**config.mk**
```make
export PLATFORM = asap7
export DESIGN_NAME = nn_param_loader
export DESIGN_NICKNAME = d
export VERILOG_FILES = /design/src/rtl/nn_param_loader.sv
export SDC_FILE = /design/constraint.sdc
export NUM_CORES = 1
export LEC_CHECK = 0
export BUFFER_PORTS_ARGS = -buffer_cell BUFx3_ASAP7_75t_R
export CAP_MARGIN = 20
export CORE_UTILIZATION = 40
export CORNER = TC
export DETAILED_ROUTE_END_ITERATION = 10
export PLACE_DENSITY = 0.61
export SYNTH_ARGS = -nofsm -noshare
export SYNTH_HDL_FRONTEND = slang
export SYNTH_SLANG_ARGS = --single-unit
```
**constraint.sdc**
```tcl
# times in ps, capacitances in fF
create_clock -name clk -period 240 [get_ports clk]
set_input_delay 24 -clock clk [delete_from_list [all_inputs] [get_ports clk]]
set_output_delay 24 -clock clk [all_outputs]
set_load 2 [all_outputs]
```
**src/rtl/nn_param_loader.sv**
```systemverilog
// Parameter staging for the 2-2-1 network: collects a 9-word frame into a shadow bank
// and commits it atomically. Optional weight clamping to 1.0 under NN_PARAM_CLAMP_EN.
module nn_param_loader #(
    parameter int WW = 8,
    parameter int BW = 3
) (
    input  logic          clk,
    input  logic          rst_n,
    input  logic          s_valid,
    output logic          s_ready,
    input  logic [WW-1:0] s_data,
    input  logic          s_last,
    input  logic          freeze,
    output logic [WW-1:0] w1,
    output logic [WW-1:0] w2,
    output logic [WW-1:0] w3,
    output logic [WW-1:0] w4,
    output logic [WW-1:0] w5,
    output logic [WW-1:0] w6,
    output logic [BW-1:0] bias1,
    output logic [BW-1:0] bias2,
    output logic [BW-1:0] bias3,
    output logic          params_valid,
    output logic          load_err,
    output logic          clamped
);

    typedef enum logic [1:0] {
        ST_RECV,
        ST_SKIP,
        ST_PEND
    } state_t;

    state_t        r_state, w_state_nxt;
    logic [3:0]    r_idx, w_idx_nxt;
    logic [WW-1:0] r_sh_w [6];
    logic [BW-1:0] r_sh_b [3];
    logic [WW-1:0] r_w [6];
    logic [BW-1:0] r_b [3];
    logic          r_pv;
    logic          r_err;
    logic          w_xfer;
    logic          w_store;
    logic          w_discard;
    logic          w_commit_now;
    logic          w_commit_pend;
    logic          w_err;
    logic [WW-1:0] w_wt_val;

`ifdef NN_PARAM_CLAMP_EN
    localparam logic [WW-1:0] ONE = {1'b1, {(WW-1){1'b0}}};
    logic w_clamp_hit;
    logic r_clamped;

    assign w_clamp_hit = (s_data > ONE);
    assign w_wt_val    = w_clamp_hit ? ONE : s_data;
    assign clamped     = r_clamped;

    always_ff @(posedge clk or negedge rst_n) begin
        if (!rst_n) begin
            r_clamped <= 1'b0;
        end else if (w_store && (r_idx < 4'd6) && w_clamp_hit) begin
            r_clamped <= 1'b1;
        end
    end
`else
    assign w_wt_val = s_data;
    assign clamped  = 1'b0;
`endif

    assign s_ready = (r_state != ST_PEND);
    assign w_xfer  = s_valid && s_ready;

    always_comb begin
        w_state_nxt   = r_state;
        w_idx_nxt     = r_idx;
        w_store       = 1'b0;
        w_discard     = 1'b0;
        w_commit_now  = 1'b0;
        w_commit_pend = 1'b0;
        w_err         = 1'b0;
        case (r_state)
            ST_RECV: begin
                if (w_xfer) begin
                    if (r_idx < 4'd8) begin
                        if (s_last) begin
                            w_err     = 1'b1;
                            w_discard = 1'b1;
                            w_idx_nxt = '0;
                        end else begin
                            w_store   = 1'b1;
                            w_idx_nxt = r_idx + 4'd1;
                        end
                    end else if (s_last) begin
                        w_idx_nxt = '0;
                        if (freeze) begin
                            w_store     = 1'b1;
                            w_state_nxt = ST_PEND;
                        end else begin
                            w_commit_now = 1'b1;
                        end
                    end else begin
                        w_err       = 1'b1;
                        w_idx_nxt   = '0;
                        w_state_nxt = ST_SKIP;
                    end
                end
            end
            ST_SKIP: begin
                if (w_xfer && s_last) begin
                    w_state_nxt = ST_RECV;
                    w_idx_nxt   = '0;
                end
            end
            ST_PEND: begin
                if (!freeze) begin
                    w_commit_pend = 1'b1;
                    w_state_nxt   = ST_RECV;
                    w_idx_nxt     = '0;
                end
            end
            default: begin
                w_state_nxt = ST_RECV;
                w_idx_nxt   = '0;
            end
        endcase
    end

    always_ff @(posedge clk or negedge rst_n) begin
        if (!rst_n) begin
            r_state <= ST_RECV;
            r_idx   <= '0;
        end else begin
            r_state <= w_state_nxt;
            r_idx   <= w_idx_nxt;
        end
    end

    always_ff @(posedge clk or negedge rst_n) begin
        if (!rst_n) begin
            for (int unsigned i = 0; i < 6; i++) r_sh_w[i] <= '0;
            for (int unsigned j = 0; j < 3; j++) r_sh_b[j] <= '0;
        end else if (w_discard) begin
            for (int unsigned i = 0; i < 6; i++) r_sh_w[i] <= '0;
            for (int unsigned j = 0; j < 3; j++) r_sh_b[j] <= '0;
        end else if (w_store) begin
            for (int unsigned i = 0; i < 6; i++) begin
                if (r_idx == 4'(i)) r_sh_w[i] <= w_wt_val;
            end
            for (int unsigned j = 0; j < 3; j++) begin
                if (r_idx == 4'(j + 6)) r_sh_b[j] <= s_data[BW-1:0];
            end
        end
    end

    // On a direct commit the final bias bypasses the shadow bank so all nine land together.
    always_ff @(posedge clk or negedge rst_n) begin
        if (!rst_n) begin
            for (int unsigned i = 0; i < 6; i++) r_w[i] <= '0;
            for (int unsigned j = 0; j < 3; j++) r_b[j] <= '0;
            r_pv  <= 1'b0;
            r_err <= 1'b0;
        end else begin
            r_err <= w_err;
            if (w_commit_now || w_commit_pend) begin
                for (int unsigned i = 0; i < 6; i++) r_w[i] <= r_sh_w[i];
                r_b[0] <= r_sh_b[0];
                r_b[1] <= r_sh_b[1];
                r_b[2] <= w_commit_now ? s_data[BW-1:0] : r_sh_b[2];
                r_pv   <= 1'b1;
            end
        end
    end

    assign w1           = r_w[0];
    assign w2           = r_w[1];
    assign w3           = r_w[2];
    assign w4           = r_w[3];
    assign w5           = r_w[4];
    assign w6           = r_w[5];
    assign bias1        = r_b[0];
    assign bias2        = r_b[1];
    assign bias3        = r_b[2];
    assign params_valid = r_pv;
    assign load_err     = r_err;

endmodule

```
==> key figures, run 1 <==
Cells and area
  • Area grow syn2layout: 36.0%
  • Fin area: 114 um2
  • Inserted Diodes: 0
  • Number of nets in the layout: about 860
  • Most frequent cells in the layout: DFFASRHQNx1, TIEHIx1, BUFx3, INVx1, OA21x2
  • Share of cells above drive strength 1: 36.1%

Floorplanning
  • Cell row count: 53
  • Ports: 74
  • Full die area: around 270 um2
  • Core area: 206 um2
  • Die Y: 16.5 um
  • Starting density of the core: 40.7%
  • Die Width: 16.5 um

Clock tree
  • CTS Root Cell: BUFx4
  • Maximum root-to-sink buffer count: 2
  • Total number of H-tree levels: 4
  • CTS Sinks: between 100 and 150
  • Clock Latency Late Sink: around 84 ps
  • TritonCTS Buffers: 17
  • Worst-path clk slew: 15 ps
  • CTS tree: done

Global routing
  • Global-route wire length before repair: a little under 3 mm
  • Total global-route track usage: between 8 and 9%
  • GRT Residual Overflow: 0
  • Vias in the first global route: approximately 5700
  • Largest net degree at the start of global routing: 29

Power
  • P_sw: 0.000690 W
  • Max VDD drop: around 4700 uV
  • Seq pwr share: ~36%
  • Clock power share: between 20 and 30%
  • Combinational power share: ~34%
  • LEAKAGE: 98.2 nW
  • Int Pwr: between 0.0015 and 0.002 W
  • Switching part of the total: between 20% and 30%
  • Pwr per Cell Area: a little over 20000 mW/mm2

STA
  • Slew Limit Fails: 0
  • Final period util: 114%
  • Clock Skew: 5.68 ps
  • Setup Viol. Count Final: 119
  • Min Tclk post-route: roughly 270 ps
  • RSZ-0062 raised after global routing: true
  • Fmax: 3640 MHz
  • Worst Tran Pin Value: approximately 130 ps
  • Final setup margin: -34.4 ps
  • Endpoints failing hold: 0
  • Relative slew slack: roughly three fifths
  • Hold slack: ~3.9 ps

Flow run
  • Max-Cap Viols: 0

Routing
  • Total wire length: between 1.5 and 2 mm
  • Vias after detailed routing: 6083
  • Initial DRC count: roughly 150
  • DRC violation count after routing: 0
  • Routed WL per cell: ~2 um
  • Via density: 6.32
  • Antenna Nets Post-Route: 0
  • Drt pass-1 iters: 4

Place
  • Placer Congestion: approximately 0.55
  • Buffers on Ports: 72
  • Final HPWL DP: around 1.2 mm
  • DP Area: a little over 100 um2

Worst setup path
  • Worst Setup End Kind: flip-flop
  • Reg-to-reg critical path endpoint: r_sh_w[30]
  • CP required: roughly 300 ps
  • CP max FO: 9
  • CP Data Arrival Time: 338 ps
  • Startpoint Class: flip-flop
  • R2R Setup Slk: -34 ps
  • Cell count of the worst reg-to-reg path: 5
  • Critical path type: flip-flop to flip-flop
  • R2R Path Start: r_state[0]

Min path
  • Worst Hold End: r_sh_w[0]
  • Worst Hold Class: input pin to flip-flop
  • Worst Hold Launch: s_data[0]
  • Min-Delay Path Depth: 4

Synthesis
  • Synthesis-stage register bit count: 122
  • Avg Synthesized Cell Area: 0.149 um2
  • Synthesized netlist cell count: 563
  • Netlist cell types: 29
  • YS warnings: 1
  • Seq/Total Area, Yosys: 55.1%
  • Synthesized cell area: 84.0 um2

Status
  • Outcome: finished, violations left
  • Failing checks: setup timing
-- cell usage after synthesis, drive strengths merged --
| cell | instances | area [um2] |
|---|---|---|
| OR4 | 1 | 0.102 |
| AO21 | 50 | 4.37 |
| TIELO | 1 | 0.0437 |
| NOR2 | 28 | 2.45 |
| AO221 | 3 | 0.437 |
| TIEHI | 1 | 0.0437 |
| NAND2 | 60 | 5.31 |
| AND4 | 1 | 0.102 |
| OR3 | 34 | 2.97 |
| OA211 | 1 | 0.117 |
| AOI21 | 1 | 0.117 |
| AND2 | 21 | 1.95 |
| INV | 97 | 4.26 |
| XOR2 | 1 | 0.160 |
| AND3 | 22 | 1.92 |
| OR5 | 5 | 0.583 |
| BUF | 34 | 3.40 |
| XNOR2 | 2 | 0.321 |
| OAI21 | 11 | 1.28 |
| OA21 | 60 | 6.12 |
| DFFASRHQN | 122 | 46.2 |
| AND5 | 7 | 1.69 |
-- area by class of cell --
class	instances	area (um2)
flip-flops and latches	122	46.2
clock buffers	28	5.23
fillers	1063	92.1
inverters	97	4.36
multi-input cells	311	31.4
tie cells	123	5.38
well taps	106	3.09
repair buffers	173	18.3
clock inverters	3	0.233
-- stage by stage --
stage          setup WS [ps]  total power (W)  std cells  setup TNS, ps  utilization (%)
6_report               -34.4          0.00231        963          -2940             55.4
5_1_grt                -41.5          0.00239        963          -3638             55.4
4_1_cts                -28.5          0.00231        953          -2418             54.3
3_5_place_dp           -27.8          0.00161        872          -2522             48.7
3_3_place_gp           -25.1          0.00160        872          -2294             48.7
2_1_floorplan          -19.2          0.00132        684          -1163                -
-- worst max-delay path, stage by stage, from the launching register on --
cell         delay, ps
DFFASRHQNx1         73
AND3x2              55
BUFx3               31
AND5x2              50
AND3x1              28
AO21x1              16
-- repair_timing --
item                                    4_1_cts  5_1_grt
gates cloned                                  9        4
endpoints found under the setup margin      119      120
setup buffers                                10        8
endpoints found under the hold margin        88        0
hold buffers                                 31        0
pin swaps                                     8       23
gates resized for setup                      27       29
-- sequential cells by signal, summed over array words and instances, names as in the netlist, 2 cells and up --
signal / flops
bias2: 3
w4: 8
bias3: 3
w1: 8
w3: 8
r_idx: 4
r_sh_b: 9
bias1: 3
w5: 8
w2: 8
w6: 8
r_state: 2
r_sh_w: 48
-- per-layer routing --
metal	part of all wire, %	routed length, um	vias to the layer above	GRT usage (%)
M5	2.9	55	0	2.32
M7	0	0	-	0
M6	0	0	0	0
M3	49	950	371	17.8
M4	9.9	191	69	2.49
M2	38	722	3395	20.2
M1	-	-	2248	-
-- how the worst max path moves through the flow --
stage	from	cells past startpoint	end
6_report	r_state[0]	5	r_sh_w[30]
3_5_place_dp	r_state[1]	6	w6[0]
5_1_grt	r_state[1]	7	w6[0]
2_1_floorplan	r_state[0]	8	bias1[0]
3_3_place_gp	r_state[1]	6	bias1[1]
4_1_cts	r_state[0]	4	s_ready
-- power by group through the flow --
stage	clock network [W]	registers [W]	logic [W]
after floorplan	0	0.000827	0.000498
after global placement	0	0.000843	0.000760
after detailed placement	0	0.000845	0.000766
after CTS	0.000687	0.000835	0.000789
after global routing	0.000707	0.000844	0.000838
final	0.000684	0.000834	0.000797
-- cell families (layout without fill, tap and decap cells) --
group	count (synthesis)	in the layout	synth area share, %
other	2	123	0.104
XOR/XNOR	3	3	0.573
AO/OA/AOI/OAI	126	126	14.8
flip-flops	122	122	55.1
buffers and inverters	131	301	9.11
AND/OR/NAND/NOR	179	182	20.3
Power figures use the tool's default switching activity.
==> inputs of run 2 (changes only) <==
- BUFFER_PORTS_ARGS: -buffer_cell BUFx3_ASAP7_75t_R -> -buffer_cell BUFx2_ASAP7_75t_R
==> run 2 against run 1 <==
Effect of this change: the flow still finishes with violations (setup timing); combinational power shrank 8.7%; sequential power is essentially flat; setup slack lost 0.63 ps; register-to-register slack is essentially flat; non-clock buffer count shrank 5; global-route usage shrank 0.26 points; clock power shrank 3.2%.
==> key figures, run 2 (synthesized netlist as in run 1, its figures left out) <==
Routing
  • Vias after detailed routing: 6012 (was 6083)
  • Routed WL per cell: 1.95 um (was 1.99 um)
  • DRC violation count after routing: 0 (unchanged)
  • Initial DRC count: 127 (was 153)
  • M2 wire length: 691 um (was 722 um)
  • Via density: 6.30 (was 6.32)
  • M3 WL: 955 um (was 950 um)
  • M4 Routed Length: 159 um (was 191 um)
  • Drt pass-1 iters: 4 (unchanged)
  • Antenna Nets Post-Route: 0 (unchanged)
  • Total wire length: 1.86 mm (was 1.92 mm)

Power
  • P_sw: 0.000678 W (was 0.000690 W)
  • LEAKAGE: 89.0 nW (was 98.2 nW)
  • Clock power share: 29.8% (was 29.5%)
  • Tot Pwr: 0.00222 W (was 0.00231 W)
  • Seq pwr share: 37.5% (was 36.0%)
  • Max VDD drop: 5020 uV (was 4730 uV)
  • Pwr per Cell Area: 20200 mW/mm2 (was 20300 mW/mm2)
  • Int Pwr: 0.00154 W (was 0.00163 W)
  • Switching part of the total: 30.5% (was 29.8%)
  • Combinational power share: 32.7% (was 34.4%)

Worst setup path
  • CP required: 305 ps (was 303 ps)
  • CP Data Arrival Time: 340 ps (was 338 ps)
  • Reg-to-reg critical path endpoint: w6[6] (was r_sh_w[30])
  • R2R Path Start: r_state[1] (was r_state[0])
  • Critical path type: flip-flop to flip-flop (unchanged)
  • R2R Setup Slk: -35 ps (was -34 ps)
  • Startpoint Class: flip-flop (unchanged)
  • CP max FO: 18 (was 9)
  • Worst Setup End Kind: flip-flop (unchanged)
  • Cell count of the worst reg-to-reg path: 7 (was 5)

Place
  • Placer Congestion: 0.550 (about the same)
  • Buffers on Ports: 72 (unchanged)
  • Dpl ws: -31.8 ps (was -27.8 ps)
  • Dpl cells: 871 (was 872)
  • Final HPWL DP: 1.22 mm (about the same)

Floorplanning
  • Cell row count: 53 (unchanged)
  • Die Y: 16.5 um (unchanged)
  • Full die area: 272 um2 (unchanged)
  • Ports: 74 (unchanged)
  • Die Width: 16.5 um (unchanged)
  • Core area: 206 um2 (unchanged)
  • Starting density of the core: 40.7% (unchanged)

Clock tree
  • TritonCTS Buffers: 17 (unchanged)
  • CTS tree: done (unchanged)
  • Total number of H-tree levels: 4 (unchanged)
  • Maximum root-to-sink buffer count: 2 (unchanged)
  • Worst-path clk slew: 15 ps (about the same)
  • Clock Latency Late Sink: 86 ps (was 84 ps)
  • CTS Root Cell: BUFx4 (unchanged)
  • CTS Sinks: 122 (unchanged)

Cells and area
  • Share of cells above drive strength 1: 35.2% (was 36.1%)
  • Number of flip-flops under the largest register name: 48 (unchanged)
  • Non-Filler Instances: 955 (was 963)
  • Largest registers: r_sh_w: 48 flops, r_sh_b: 9 flops (unchanged)
  • Number of nets in the layout: 851 (was 858)
  • Inserted Diodes: 0 (unchanged)
  • Most frequent cells in the layout: DFFASRHQNx1, TIEHIx1, BUFx2, INVx1, OA21x2 (was DFFASRHQNx1, TIEHIx1, BUFx3, INVx1, OA21x2)
  • Most flops, register: r_sh_w (unchanged)
  • Area grow syn2layout: 31.1% (was 36.0%)

STA
  • Final setup margin: -35.1 ps (was -34.4 ps)
  • RSZ-0062 raised after global routing: true (unchanged)
  • Min Tclk post-route: 275 ps (was 274 ps)
  • Fmax: 3640 MHz (about the same)
  • Clock Skew: 9.07 ps (was 5.68 ps)
  • Endpoints failing hold: 0 (unchanged)
  • Final period util: 115% (was 114%)
  • Setup Viol. Count Final: 119 (unchanged)
  • Relative slew slack: 64.1% (was 58.8%)
  • Slew Limit Fails: 0 (unchanged)
  • Worst Tran Pin Value: 115 ps (was 132 ps)
  • Hold slack: 3.91 ps (was 3.86 ps)

Global routing
  • GRT Residual Overflow: 0 (unchanged)
  • Total global-route track usage: 8.47% (was 8.73%)
  • Global-route wire length before repair: 2.86 mm (was 2.94 mm)
  • Vias in the first global route: 5524 (was 5665)
  • Largest net degree at the start of global routing: 56 (was 29)

Flow run
  • Max-Cap Viols: 0 (unchanged)

Status
  • Outcome: finished, violations left (unchanged)
  • Failing checks: setup timing (unchanged)

Min path
  • Worst Hold Class: input pin to async pin (was input pin to flip-flop)
## run 2: cell count changes in the layout (fill, tap and decap cells not counted), moves of 4 or more
cell / previous run / this run
BUFx12f: 9 / 3
NAND2x1: 53 / 57
BUFx2: 33 / 104
NAND2x2: 7 / 3
AND2x4: 10 / 4
BUFx3: 109 / 40
AND2x2: 11 / 17
## run 2: metrics by stage
step                TNS, ps  util, %  area, um2
floorplan             -1163        -       91.5
global route          -3412     53.4        110
detailed placement    -2312     48.1       99.2
global placement      -2038     48.1       99.2
CTS                   -2145     52.8        109
finish                -2770     53.4        110
## run 2: metal layers
layer | vias up | share of wire (%) | global-route usage (%)
M1 | 2225 | - | -
M2 | 3385 | 37 | 19.0
M3 | 338 | 51 | 17.8
M4 | 64 | 8.5 | 2.49
M5 | 0 | 3.0 | 2.13
M6 | 0 | 0 | 0
M7 | - | 0 | 0
## run 2: final cells by class
class                      instances  area [um2]
timing repair buffer             168        15.2
multi-input combinational        309        30.6
inverter                          97        4.36
tap                              106        3.09
clock inverter                     4       0.321
sequential                       122        46.2
fill                            1065        96.2
clock buffer                      26        4.93
tie                              123        5.38
## run 2: repair_timing
action,CTS,global route
resized for setup,24,6
pin swaps,11,16
setup endpoints to repair,120,120
gates cloned,3,1
hold buffers,30,3
endpoints found under the hold margin,80,7
setup buffers,9,9
## run 2: how the worst max path moves through the flow
stage,from,to,slack (ps),cells after the start
finish,r_state[1],w6[6],-35,7
global route,r_state[0],w5[3],-41,6
CTS,r_state[0],w6[6],-27,6
detailed placement,r_state[0],r_sh_w[31],-32,5
global placement,r_state[0],r_sh_w[31],-27,5
floorplan,r_state[0],bias1[0],-19,8
## run 2: power by group through the flow
stage	registers, W	logic (W)	clock network [W]
after detailed placement	0.000846	0.000711	0
after CTS	0.000835	0.000727	0.000668
after global placement	0.000844	0.000703	0
after floorplan	0.000827	0.000498	0
final	0.000833	0.000728	0.000662
after global routing	0.000842	0.000768	0.000688
## run 2: critical path, cell delays in order (launching register included)
cell         delay [ps]
DFFASRHQNx1          64
BUFx6f               27
BUFx3                19
OR3x1                38
NAND2x2              22
BUFx6f               25
BUFx12f              19
OA21x2               28
==> inputs of run 3 (changes only) <==
- ABC_AREA: not set -> 1
- RECOVER_POWER: not set -> 25
==> run 3 against run 2 <==
Effect of this change: the flow still finishes with violations (setup timing); final cell count rose by 13%; global-route usage decreased by 0.95 points; critical path depth increased by 2; count of clock-buffer cells in the layout up 3; non-clock buffer count increased by 17; setup slack gained 15 ps; via count rose by 6.3%; sequential cell count unchanged; highest routed layer unchanged; power shrank 3.4%; largest power group is now combinational cells.
==> key figures, run 3 <==
Routing
  • Routed WL per cell: 1.75 um (was 1.95 um)
  • Antenna Nets Post-Route: 0 (unchanged)
  • Drt pass-1 iters: 4 (unchanged)
  • M2 wire length: 782 um (was 691 um)
  • DRC violation count after routing: 0 (unchanged)
  • M4 Routed Length: 150 um (was 159 um)
  • Highest metal used: M5 (unchanged)
  • Total wire length: 1.89 mm (was 1.86 mm)
  • M3 WL: 924 um (was 955 um)
  • Vias after detailed routing: 6388 (was 6012)
  • Via density: 5.90 (was 6.30)
  • Initial DRC count: 71 (was 127)

STA
  • Endpoints failing hold: 0 (unchanged)
  • Worst Tran Pin Value: 151 ps (was 115 ps)
  • Post-route setup TNS: -1556 ps (was -2770 ps)
  • Slew Limit Fails: 0 (unchanged)
  • Clock Skew: 6.09 ps (was 9.07 ps)
  • Relative slew slack: 52.7% (was 64.1%)
  • RSZ-0062 raised after global routing: true (unchanged)
  • Min Tclk post-route: 260 ps (was 275 ps)
  • Final period util: 108% (was 115%)
  • Final setup margin: -20.3 ps (was -35.1 ps)
  • Setup Viol. Count Final: 117 (was 119)
  • Fmax: 3840 MHz (was 3640 MHz)

Global routing
  • Total global-route track usage: 7.52% (was 8.47%)
  • Largest net degree at the start of global routing: 38 (was 56)
  • Global-route wire length before repair: 3.04 mm (was 2.86 mm)
  • GRT Residual Overflow: 0 (unchanged)
  • Vias in the first global route: 5975 (was 5524)

Worst setup path
  • CP required: 304 ps (was 305 ps)
  • Buf/Inv on CP: 4 (unchanged)
  • CP startpoint: r_state[0] (was r_state[1])
  • Cell count of the worst reg-to-reg path: 9 (was 7)
  • R2R Setup Slk: -20 ps (was -35 ps)
  • Crit path cell chain: BUFx3 -> INVx3 -> NOR2x2 -> AND2x2 -> AOI21x1 -> BUFx6f -> BUFx12f -> NAND2x1 -> NAND2x2 (was BUFx6f -> BUFx3 -> OR3x1 -> NAND2x2 -> BUFx6f -> BUFx12f -> OA21x2)
  • Crit path max-delay cell type: DFFASRHQNx1 (unchanged)
  • Reg-to-reg critical path endpoint: w2[7] (was w6[6])
  • CP max FO: 6 (was 18)
  • CP Data Arrival Time: 325 ps (was 340 ps)
  • R2R Path Start: r_state[0] (was r_state[1])
  • Startpoint Class: flip-flop (unchanged)
  • Critical path's top delay family: buffers and inverters (unchanged)
  • Worst path depth: 9 (was 7)
  • Critical path type: flip-flop to flip-flop (unchanged)
  • Worst Setup EP: w2[7] (was w6[6])
  • Slowest cell delay on critical path: 61 ps (was 64 ps)
  • Worst Setup End Kind: flip-flop (unchanged)

Power
  • LEAKAGE: 113 nW (was 89.0 nW)
  • Pwr per Cell Area: 16200 mW/mm2 (was 20200 mW/mm2)
  • Max VDD drop: 6630 uV (was 5020 uV)

Floorplanning
  • Starting density of the core: 40.9% (was 40.7%)
  • Core area: 240 um2 (was 206 um2)
  • Full die area: 312 um2 (was 272 um2)
  • Die Width: 17.7 um (was 16.5 um)
  • Cell row count: 57 (was 53)
  • Ports: 74 (unchanged)
  • Die Y: 17.7 um (was 16.5 um)

Synthesis
  • Top-count cell post-synth: INVx1 (was DFFASRHQNx1)
  • Synth area leader: DFFASRHQNx1 (unchanged)
  • Synthesized netlist cell count: 665 (was 563)
  • Synth Flop Type: DFFASRHQNx1 (unchanged)
  • Most frequent cells after synthesis: INVx1, OAI21x1, DFFASRHQNx1 (was DFFASRHQNx1, INVx1, OA21x2)
  • Synthesis-stage register bit count: 122 (unchanged)
  • Seq/Total Area, Yosys: 47.1% (was 55.1%)
  • Avg Synthesized Cell Area: 0.148 um2 (was 0.149 um2)
  • Synthesized cell area: 98.2 um2 (was 84.0 um2)
  • Top cells by area, synth: DFFASRHQNx1, OAI21x1, NAND3x1 (was DFFASRHQNx1, OA21x2, NAND2x1)
  • Netlist cell types: 29 (unchanged)
  • Top-area cell type share of the netlist area: 47.1% (was 55.1%)
  • YS warnings: 1 (unchanged)
  • FFs w/ async S/R, synth: 100% (unchanged)

Cells and area
  • Area grow syn2layout: 35.3% (was 31.1%)
  • Final Core Density: 55.3% (was 53.4%)
  • Most flops, register: r_sh_w (unchanged)
  • Share of cells above drive strength 1: 30.5% (was 35.2%)
  • Number of flip-flops under the largest register name: 48 (unchanged)
  • Most frequent cells in the layout: INVx1, OAI21x1, DFFASRHQNx1, TIEHIx1, BUFx2 (was DFFASRHQNx1, TIEHIx1, BUFx2, INVx1, OA21x2)
  • Inserted Diodes: 0 (unchanged)
  • Most common cell after layout, fill and taps aside: INVx1
  • Largest registers: r_sh_w: 48 flops, r_sh_b: 9 flops (unchanged)
  • Number of nets in the layout: 968 (was 851)

Min path
  • Worst Hold Launch: s_data[5]
  • Worst Hold Class: input pin to flip-flop (was input pin to async pin)

Place
  • Buffers on Ports: 72 (unchanged)
  • Final HPWL DP: 1.34 mm (was 1.22 mm)
  • Placer Congestion: 0.552 (was 0.550)
  • Dpl ws: -19.4 ps (was -31.8 ps)

Clock tree
  • CTS Sinks: 122 (unchanged)
  • Total number of H-tree levels: 4 (unchanged)
  • Worst-path clk slew: 14 ps (was 15 ps)
  • Clock Latency Late Sink: 84 ps (was 86 ps)
  • TritonCTS Buffers: 17 (unchanged)
  • CTS tree: done (unchanged)
  • Maximum root-to-sink buffer count: 2 (unchanged)
  • CTS Root Cell: BUFx4 (unchanged)

Status
  • Outcome: finished, violations left (unchanged)
  • Failing checks: setup timing (unchanged)

Flow run
  • Max-Cap Viols: 0 (unchanged)
run 3: where the power goes:
group	internal [W]	switching [W]	leakage [nW]	total [W]
Sequential	0.000536	0.0000588	17.5	0.000595
Combinational	0.000347	0.000522	87.6	0.000870
Clock	0.000443	0.000240	7.87	0.000682
Total	0.00133	0.000821	113	0.00215
run 3: tightest hold or removal path, cell delays in order:
cell and delay, ps:
BUFx2 15, INVx1 7, AOI21x1 9, BUFx6f 20, NAND3x2 13, OAI21x1 8
run 3: cell type report:
class | count | area [um2]
fill | 1286 | 107
sequential | 122 | 46.2
multi-input combinational | 362 | 46.0
timing repair buffer | 185 | 20.1
inverter | 144 | 6.36
tie | 123 | 5.38
clock buffer | 29 | 5.25
tap | 114 | 3.32
clock inverter | 3 | 0.248
run 3: worst min path at each step:
stage                      end  depth (start not counted)  slack [ps]
floorplan             bias1[0]                          0           3
CTS                 r_state[1]                          5           2
finish              r_sh_w[13]                          6           2
global placement    r_sh_w[38]                          1          38
global route        r_sh_w[13]                          6         0.8
detailed placement  r_sh_w[37]                          1          39
run 3: logic make-up after synthesis:
logic type,count (synthesis),share of synthesized area (%)
and+or+nand+nor,217,25.7
buffers and inverters,179,9.81
xor gates and xnor gates,3,0.490
AOI/OAI and AO/OA,142,16.9
DFF,122,47.1
other,2,0.0890
run 3: routing by layer:
metal  up-vias  track usage [%]
M4          53             2.24
M7           -                0
M3         287             14.5
M6           0                0
M1        2475                -
M2        3573             18.6
M5           0             1.73
run 3: through the flow:
stage / instance area [um2] / power, W / instances / hold WS [ps]
2_1_floorplan: 104 / 0.00113 / 786 / 2.84
3_3_place_gp: 119 / 0.00136 / 1015 / 38.4
3_5_place_dp: 119 / 0.00137 / 1015 / 38.9
4_1_cts: 130 / 0.00212 / 1073 / 1.77
5_1_grt: 133 / 0.00222 / 1082 / 0.787
6_report: 133 / 0.00215 / 1082 / 1.70
run 3: repair_timing:
item | 4_1_cts | 5_1_grt
pin swaps | 12 | 8
endpoints found under the setup margin | 117 | 121
resized for setup | 36 | 25
endpoints found under the hold margin | 37 | 0
hold buffers | 16 | 0
setup buffers | 6 | 6
cloned | 4 | 4
